===== src/rtl/memory_port_arbiter.sv =====
// memory_port_arbiter: round-robin sharing of one fixed-latency memory port between
// instruction fetch and data access, with registered per-owner read-data return.
module memory_port_arbiter #(
  parameter int         READ_LATENCY = 1,
  parameter logic [2:0] FETCH_FUNCT3 = 3'b010
) (
  input  logic        clk,
  input  logic        reset_n,
  input  logic        if_req,
  input  logic [31:0] if_addr,
  output logic        if_gnt,
  output logic        if_rvalid,
  output logic [31:0] if_rdata,
  input  logic        d_req,
  input  logic        d_we,
  input  logic [31:0] d_addr,
  input  logic [31:0] d_wdata,
  input  logic [2:0]  d_funct3,
  output logic        d_gnt,
  output logic        d_rvalid,
  output logic [31:0] d_rdata,
  output logic [31:0] memory_read_address,
  output logic [31:0] memory_write_address,
  output logic [31:0] memory_write,
  output logic        memory_write_en,
  output logic [2:0]  memory_funct3,
  input  logic [31:0] memory_read_value
);
  typedef enum logic {IDLE, READ_WAIT} state_t;
  state_t      state, state_next;
  logic        last_d, owner_d;
  logic [2:0]  cnt;
  logic [31:0] lat_addr;
  logic [2:0]  lat_f3;
  logic        idle, grant_if, grant_d, read_start, done;
  // Grants are gated by reset_n so nothing reaches the memory while reset is held.
  always_comb begin
    idle = reset_n && state == IDLE;
    grant_if = idle && if_req && (!d_req || last_d);
    grant_d = idle && d_req && (!if_req || !last_d);
    read_start = grant_if || (grant_d && !d_we);
    done = state == READ_WAIT && cnt == 3'd1;
    state_next = state == IDLE ? (read_start ? READ_WAIT : IDLE) : (done ? IDLE : READ_WAIT);
  end
  assign if_gnt = grant_if;
  assign d_gnt = grant_d;
  assign memory_write_en = grant_d && d_we;
  assign memory_write_address = memory_write_en ? d_addr : '0;
  assign memory_write = memory_write_en ? d_wdata : '0;
  assign memory_read_address = state == READ_WAIT ? lat_addr : grant_if ? if_addr : read_start ? d_addr : '0;
  assign memory_funct3 = state == READ_WAIT ? lat_f3 : grant_d ? d_funct3 : FETCH_FUNCT3;
  always_ff @(posedge clk or negedge reset_n) begin
    if (!reset_n) state <= IDLE;
    else state <= state_next;
  end
  // The counter reaches 1 in cycle T+READ_LATENCY, when the memory data is valid.
  always_ff @(posedge clk or negedge reset_n) begin
    if (!reset_n) begin
      last_d <= 1'b1;
      owner_d <= 1'b0;
      cnt <= '0;
      lat_addr <= '0;
      lat_f3 <= FETCH_FUNCT3;
      if_rvalid <= 1'b0;
      d_rvalid <= 1'b0;
      if_rdata <= '0;
      d_rdata <= '0;
    end else begin
      if_rvalid <= done && !owner_d;
      d_rvalid <= done && owner_d;
      if (grant_if || grant_d) last_d <= grant_d;
      if (read_start) begin
        lat_addr <= memory_read_address;
        lat_f3 <= memory_funct3;
        owner_d <= grant_d;
        cnt <= 3'(READ_LATENCY);
      end else if (state == READ_WAIT) cnt <= cnt - 3'd1;
      if (done && !owner_d) if_rdata <= memory_read_value;
      if (done && owner_d) d_rdata <= memory_read_value;
    end
  end
endmodule


===== config.mk =====
export PLATFORM = asap7
export DESIGN_NAME = memory_port_arbiter
export DESIGN_NICKNAME = d
export VERILOG_FILES = /design/src/rtl/memory_port_arbiter.sv
export SDC_FILE = /design/constraint.sdc
export NUM_CORES = 1
export LEC_CHECK = 0
export ABC_AREA = 1
export BUFFER_PORTS_ARGS = -buffer_cell BUFx2_ASAP7_75t_R
export CAP_MARGIN = 25
export CORE_MARGIN = 1
export CORE_UTILIZATION = 52
export CORNER = BC
export CTS_BUF_LIST = BUFx16f_ASAP7_75t_R
export CTS_CLUSTER_SIZE = 10
export DETAILED_ROUTE_END_ITERATION = 10
export PLACE_DENSITY = 0.95
export SYNTH_ARGS = -nofsm -noshare
export SYNTH_HDL_FRONTEND = slang
export SYNTH_SLANG_ARGS = --single-unit

===== constraint.sdc =====
# times in ps, capacitances in fF
create_clock -name clk -period 230 [get_ports clk]
set_input_delay 34.5 -clock clk [delete_from_list [all_inputs] [get_ports clk]]
set_output_delay 34.5 -clock clk [all_outputs]
set_load 0.5 [all_outputs]

==> results of run 1 <==
==> critical path: cells and delay by family (launching register included) <==
kind / cells / cell delay, ps
simple gates: 1 / 25
compound gates: 1 / 13
buf+inv: 5 / 68
flops: 1 / 47
==> layout make-up <==
class	count	area (µm²)	share of cell area
clock buffer	9	2.89	0.0191
clock inverter	7	1.84	0.0122
inverter	182	8.08	0.0535
multi-input combinational	522	58.1	0.385
sequential	107	40.6	0.269
tap	106	3.09	0.0205
tie	107	4.68	0.0310
timing repair buffer	373	31.8	0.210
==> power by group <==
group          total, mW  internal (mW)  switching (mW)
Sequential          1.35           1.23           0.120
Combinational       2.65           1.09            1.57
Clock              0.717          0.387           0.329
Total               4.72           2.70            2.02
==> cell families (layout without fill, tap and decap cells) <==
kind of cell,after synthesis,after routing
buffers and inverters,240,571
AND/OR/NAND/NOR,381,381
XOR/XNOR,3,3
other,1,107
AO/OA/AOI/OAI,138,138
flip-flops,107,107
==> path summary, 6_finish.rpt <==
check | end | slack (ps) | cells past startpoint
min in group asynchronous | lat_addr[3] | 24 | 2
setup / recovery | memory_funct3[2] | -26 | 7
max in group asynchronous | if_rdata[14] | 138 | 2
hold reg to reg | d_rdata[16] | 48 | 3
setup reg to reg | lat_addr[29] | 0.5 | 9
hold / removal | d_rdata[29] | 8 | 3
==> registers in the layout (all words and copies together), names as in the netlist <==
register and flops:
d_rdata 32, owner_d 1, last_d 1, state 1, if_rvalid 1, if_rdata 32
lat_f3 3, cnt 3, d_rvalid 1, lat_addr 32
==> cells in the final DEF, fill, tap and decap left out, types with 2 or more instances in the layout <==
master / instances
BUFx2: 250
INVx1: 179
NOR2x1: 153
AOI21x1: 131
DFFASRHQNx1: 107
TIEHIx1: 107
NAND2x1: 104
BUFx3: 94
NAND3x1: 35
AND3x1: 32
NOR3x1: 20
BUFx6f: 18
NOR3x2: 13
NOR2x2: 12
BUFx16f: 10
NAND2x2: 8
BUFx12f: 8
OAI21x1: 5
INVx5: 2
NAND3x2: 2
XOR2x2: 2
CKINVDCx8: 2
CKINVDCx6p67: 2
==> metrics by stage <==
step	setup TNS (ps)	hold slack, ps
after global placement	0	47.7
final	-1459	7.72
after CTS	-458	7.09
after floorplan	0	8.71
after detailed placement	0	48.0
after global routing	-1790	6.57
==> metal layers <==
metal	up-vias	track usage	routed length [µm]
M6	0	0	0
M4	172	0.0646	511
M7	-	0	0
M5	0	0.0450	173
M2	4783	0.254	844
M3	869	0.265	1550
M1	3357	-	-
==> timing repair <==
action / in CTS / in global routing
setup buffers: 17 / 11
cloned: 1 / 5
hold endpoints to repair: 0 / 0
resized for setup: 20 / 98
endpoints found under the setup margin: 68 / 100
pin swaps: 4 / 10
==> metrics.yaml, run 1 <==
worst_setup_path:
  cp_data_required_time_ps: 196
  path_cells: "BUFx6f -> BUFx3 -> INVx4 -> BUFx12f -> NAND2x2 -> OAI21x1 -> BUFx3"
  worst_path_max_delay_cell: "DFFASRHQNx1"
  critPathCaptureType: "output port"
  crit_type: "reg2out"
  cp_max_fo: 35
  startpoint: "state"
  cp_common_cell: "BUFx3"
  cp_slowest_stage_delay_ps: 47
  worstSetupStartpointType: "register"
  critical_path_arrival_ps: 222
  rr_startpoint: "state"
clock_network:
  cts_buffer_depth: 2
  clk_pin_slew_worst_paths_ps: 12
  htree_levels: 3
  clkLatencyLatePin_ps: 40
  cts_tree: "built"
  numClockSinks: 107
  cts-root-buf: "BUFx16f"
  cts-buffers-inserted: 9
  holdBufCountCts: 0
synthesis:
  ys_top_cells_by_area: "DFFASRHQNx1 (37%), AOI21x1 (14%), NOR2x1 (13%)"
  synth_compound_area_frac: 0.147
  synthMostInstantiatedCell: "INVx1"
  yosysUniqueCellTypes: 27
  synthFlopType: "DFFASRHQNx1"
  yosysWarnings: 1
  yosys.area.top_type_share: 0.373
  synth-async-reset-ratio: 1.00
  yosys-top-cells-count: "INVx1 (179), NOR2x1 (164), AOI21x1 (131), NAND2x1 (109), DFFASRHQNx1 (107)"
  synth_xor_area_frac: 0.00442
  syn_inst: 870
  synth_seq_cells: 107
  synth_comb_area_leader: "simple AND/OR/NAND/NOR gates"
  ys_seq_area_frac: 0.373
  synth_top_cell_by_area: "DFFASRHQNx1"
  synth_fa_ha_area_frac: 0
  synthSimpleGateAreaFrac: 0.357
  syn_area_um2: 109
  syn_avg_cell_area_um2: 0.125
placed_design:
  gp_congestion: 0.621
  dp_hpwl_um: 2160
  port_buffers: 303
  placed_cells: 1363
  post-place-ws_ps: 20.3
  place_area_um2: 138
global_routing:
  grt_usage: 0.128
  grt_max_degree: 108
  grt_overflow: 0
  grt_pass1_vias: 8880
  grt_pass1_wl_um: 4400
drt:
  drtPass1Iterations: 4
  wl_um: 3080
  via_per_inst: 6.50
  avgRoutedWirePerCell_um: 2.18
  drtIter0Drc: 130
  drtAntennaViolNets: 0
  vias: 9181
  drc: 0
timing:
  drv_slew: 0
  rsz0062_at_grt: "true"
  finalHoldViolCount: 0
  slew_headroom: 0.376
  fin_crit_ps: 256
  post-route-period-util: 1.11
  layout_setup_ws_ps: -26.1
  tightest_slew_ps: 200
  clock-skew-final_ps: 3.84
  max_clock_freq_mhz: 3900
  setup_viol: 100
floorplanning:
  rows: 53
  start_util: 0.528
  core_um2: 206
  die_w_um: 16.5
  io_pins: 304
  die-area_um2: 271
  die_h_um: 16.5
pwr:
  ir_drop_v: 0.0123
  total_power_mw: 4.72
  power_leakage_nw: 80.5
  powerDensity_nw_per_um2: 31300
job:
  maxCapViolCount: 0
run_status:
  violations: "setup timing"
  status: "complete, but fails checks"
min_path:
  min_path_type: "in2reg"
  holdCritStartpoint: "memory_read_value[29]"
cells_and_area:
  drive_above_1_share: 0.331
  diodes: 0
  stdcell_count: 1413
  num-nets-final: 1438
  finalInstanceArea_um2: 151
  utilization: 0.732
  fillers: 839
  syn_to_final_growth_pct: 38.8
No activity file was read; power rests on OpenSTA's default activity.
==> run 2, diff against run 1 <==
Settings changed: CORE_UTILIZATION 52 to 56.
Clock period 230 ps to 305 ps, I/O delays scaled along.
==> metrics.yaml, run 2 (synthesis results as in run 1) <==
run_status:
  status: "completed"
clock_network:
  numClockSinks: 107
  clkLatencyLatePin_ps: 41
  cts_tree: "built"
  htree_levels: 3
  cts_buffer_depth: 2
  cts_resized: 0
  holdBufCountCts: 0
  cts-root-buf: "BUFx16f"
  clk_pin_slew_worst_paths_ps: 14
  cts-buffers-inserted: 9
worst_setup_path:
  r2r_slack_ps: 53
  rr_worst_depth: 6
  worstSetupStartpointType: "register"
  rr_startpoint: "state"
  startpoint: "state"
  critPathCapture: "memory_read_address[11]"
  critPathCaptureType: "output port"
  crit_type: "reg2out"
  cp_max_fo: 20
  reg2reg_to: "if_rdata[9]"
  cp_data_required_time_ps: 259
  critical_path_arrival_ps: 243
timing:
  tightest_slew_ps: 177
  post-route-period-util: 0.945
  finalHoldViolCount: 0
  max_clock_freq_mhz: 3470
  drv_slew: 0
  fin_crit_ps: 288
  slew_headroom: 0.447
  tns_ps: 0
  setup_viol: 0
  clock-skew-final_ps: 4.95
  rsz0062_at_grt: "false"
placed_design:
  port_buffers: 303
  dp_hpwl_um: 2120
  gp_congestion: 0.635
pwr:
  powerDensity_nw_per_um2: 23800
  power_frac_seq: 0.301
  total_power_mw: 3.37
  internal_power_mw: 1.93
  ir_drop_v: 0.0115
  switching_share: 0.428
  power_leakage_nw: 69.3
  power_frac_clock: 0.157
  combPwrFrac: 0.542
  p_switching_mw: 1.44
global_routing:
  grt_overflow: 0
  grt_max_degree: 107
  grt_pass1_wl_um: 4220
  grt_pass1_vias: 8616
  grt_usage: 0.132
job:
  maxCapViolCount: 0
cells_and_area:
  layout_common_cells: "BUFx2 (303), INVx1 (179), NOR2x1 (164), AOI21x1 (131), NAND2x1 (108)"
  drive_above_1_share: 0.287
  syn_to_final_growth_pct: 29.9
  largestRegisters: "d_rdata x32, if_rdata x32, lat_addr x32"
  diodes: 0
  final_common_cell: "BUFx2"
  num-nets-final: 1396
floorplanning:
  rows: 51
  core_um2: 191
  start_util: 0.570
  die_w_um: 15.9
  die-area_um2: 254
  io_pins: 304
  die_h_um: 15.9
drt:
  vias: 8806
  drtAntennaViolNets: 0
  drtPass1Iterations: 6
  drtIter0Drc: 229
  via_per_inst: 6.44
  drc: 0
  avgRoutedWirePerCell_um: 2.00
  wl_um: 2730
min_path:
  min_path_type: "in2async"
==> run 2: cell types whose count changed in the layout (fill, tap and decap cells not counted), moves of 13 or more <==
cell | previous run | this run
BUFx2 | 250 | 303
NOR3x1 | 20 | 33
BUFx3 | 94 | 21
NOR3x2 | 13 | 0
==> run 2: worst min-delay path by stage <==
| stage | startpoint | end | slack [ps] | depth (start not counted) |
|---|---|---|---|---|
| after floorplan | reset_n | last_d | 20 | 0 |
| after global placement | if_rdata[11] | if_rdata[11] | 48 | 3 |
| after global routing | reset_n | last_d | 7 | 1 |
| final | reset_n | last_d | 9 | 1 |
| after CTS | reset_n | last_d | 7 | 1 |
| after detailed placement | d_rdata[19] | d_rdata[19] | 48 | 3 |
==> run 2: metal layers <==
metal	global-route usage	wire [µm]
M3	0.277	1370
M6	0	0
M5	0.0505	169
M2	0.255	772
M7	0	0
M4	0.0636	427
==> run 2: layout make-up <==
cell class	count	area (µm²)
clock inverters	7	1.79
multi-input cells	522	55.5
tie cells	107	4.68
inverters	182	8.05
well taps	102	2.97
flip-flops and latches	107	40.6
fillers	879	49.7
clock buffers	9	2.89
repair buffers	331	24.9
==> run 2: per-stage QoR <==
step	cells	hold slack, ps	setup WS, ps	cell area (µm²)	utilization
3_5_place_dp	1350	47.9	52.1	137	0.715
6_report	1367	9.37	16.7	141	0.740
4_1_cts	1366	6.93	11.0	141	0.740
5_1_grt	1367	6.69	7.05	141	0.740
2_1_floorplan	976	20.0	99.4	113	-
3_3_place_gp	1350	47.6	55.5	137	0.715
==> run 2: worst max-delay path, stage by stage (launching register included) <==
cell and delay (ps):
DFFASRHQNx1 53, NAND2x2 23, INVx3 31, BUFx6f 32, AOI21x1 14, AOI21x1 13, NAND2x1 12, BUFx2 14
==> run 2: power by group through the flow <==
stage	clock [mW]	combinational, mW	sequential, mW
after floorplan	0	1.36	1.01
after global placement	0	1.79	1.03
after detailed placement	0	1.81	1.03
after CTS	0.530	1.83	1.02
after global routing	0.544	1.91	1.03
final	0.528	1.83	1.02
==> run 2: timing repair <==
action | CTS | global route
hold endpoints to repair | 0 | 0
setup buffers | 0 | 1
endpoints found under the setup margin | 0 | 15
==> run 3, diff against run 2 <==
Settings changed: RECOVER_POWER set to 25.
==> metrics.yaml, run 3 (synthesis results as in run 1) <==
run_status:
  status: "complete, but fails checks"
  violations: "capacitance limit, slew limit"
cells_and_area:
  layout_common_cells: "BUFx2 (304), INVx1 (179), NOR2x1 (164), AOI21x1 (131), NAND2x1 (108)"
  drive_above_1_share: 0.287
  stdcell_count: 1367
  num-nets-final: 1396
  syn_to_final_growth_pct: 29.9
  diodes: 0
  utilization: 0.740
  final_common_cell: "BUFx2"
  largestRegisters: "d_rdata x32, if_rdata x32, lat_addr x32"
floorplanning:
  die_w_um: 15.9
  io_pins: 304
  rows: 51
  start_util: 0.570
  die-area_um2: 254
  die_h_um: 15.9
  core_um2: 191
global_routing:
  grt_max_degree: 107
  grt_pass1_vias: 8616
  grt_usage: 0.132
  grt_overflow: 0
  grt_pass1_wl_um: 4220
drt:
  vias: 8807
  drtAntennaViolNets: 0
  drtPass1Iterations: 6
  avgRoutedWirePerCell_um: 2.00
  via_per_inst: 6.44
  drtIter0Drc: 229
  drc: 0
  wl_um: 2730
timing:
  max_clock_freq_mhz: 3470
  layout_setup_ws_ps: 16.7
  setup_viol: 0
  fin_crit_ps: 288
  whs_ps: 8.47
  slew_headroom: -0.150
  rsz0062_at_grt: "false"
  post-route-period-util: 0.945
  tightest_slew_ps: 368
  drv_slew: 107
  clock-skew-final_ps: 4.95
  tns_ps: 0
  finalHoldViolCount: 0
placed_design:
  post-place-ws_ps: 52.1
  port_buffers: 303
  gp_congestion: 0.635
  placed_cells: 1350
  dp_hpwl_um: 2120
worst_setup_path:
  cp_data_required_time_ps: 259
  worst_path_max_delay_cell: "DFFASRHQNx1"
  cp_slowest_stage_delay_ps: 53
  cp_max_fo: 20
  crit_type: "reg2out"
  critPathCaptureType: "output port"
  critical_path_arrival_ps: 243
  path_cells: "NAND2x2 -> INVx3 -> BUFx6f -> AOI21x1 -> AOI21x1 -> NAND2x1 -> BUFx2"
  cp_common_cell: "AOI21x1"
  worstSetupStartpointType: "register"
min_path:
  min_path_type: "in2async"
clock_network:
  cts-root-buf: "BUFx16f"
  cts-buffers-inserted: 9
  cts_tree: "built"
  clk_pin_slew_worst_paths_ps: 14
  cts_resized: 0
  numClockSinks: 107
  cts_buffer_depth: 2
  clkLatencyLatePin_ps: 41
  htree_levels: 3
job:
  maxCapViolCount: 1
pwr:
  powerDensity_nw_per_um2: 23900
  power_leakage_nw: 69.2
  ir_drop_v: 0.0115
[run 3: changes by cell type in the layout (fill, tap and decap cells not counted)]
cell / previous run / this run
BUFx2: 303 / 304
BUFx6f: 7 / 6
[run 3: final cells by class]
class	instances	area, µm²
sequential	107	40.6
tie	107	4.68
clock buffer	9	2.89
clock inverter	7	1.79
tap	102	2.97
inverter	182	8.05
fill	881	49.7
multi-input combinational	522	55.5
timing repair buffer	331	24.9
[run 3: per-stage QoR]
stage	power [mW]	instance area, µm²
6_report	3.37	141
5_1_grt	3.48	141
4_1_cts	3.37	141
3_5_place_dp	2.84	137
3_3_place_gp	2.81	137
2_1_floorplan	2.37	113
[run 3: path summary, 6_finish.rpt]
| check | start | end | slack [ps] | depth (start not counted) |
|---|---|---|---|---|
| max | state | memory_read_address[11] | 17 | 7 |
| min in group clk | memory_read_value[0] | if_rdata[0] | 20 | 3 |
| max reg2reg | state | if_rdata[9] | 53 | 6 |
| max in group asynchronous | reset_n | lat_f3[1] | 73 | 2 |
| min | reset_n | last_d | 8 | 1 |
| min reg2reg | d_rdata[19] | d_rdata[19] | 48 | 3 |
[run 3: what timing repair did]
item                       CTS  global route
setup buffers                0             1
setup endpoints to repair    0            15
hold buffers                 0             0
[run 3: critical path, delay by kind of cell (launching register included)]
| family | cells | cell delay (ps) |
|---|---|---|
| and+or+nand+nor | 2 | 34 |
| buffers and inverters | 3 | 78 |
| DFF | 1 | 53 |
| AOI/OAI and AO/OA | 2 | 26 |
[run 3: per-layer routing]
metal  vias to the layer above  routed length (µm)  global-route usage
M1                        3285                   -                   -
M2                        4617                 772               0.255
M3                         744                1370               0.277
M4                         161                 427              0.0636
M5                           0                 169              0.0505
M6                           0                   0                   0
M7                           -                   0                   0
[run 3: where the power goes]
part	leakage (nW)	internal, mW	switching, mW
sequential	12.7	0.930	0.0882
combinational	53.0	0.711	1.12
clock	3.57	0.289	0.239
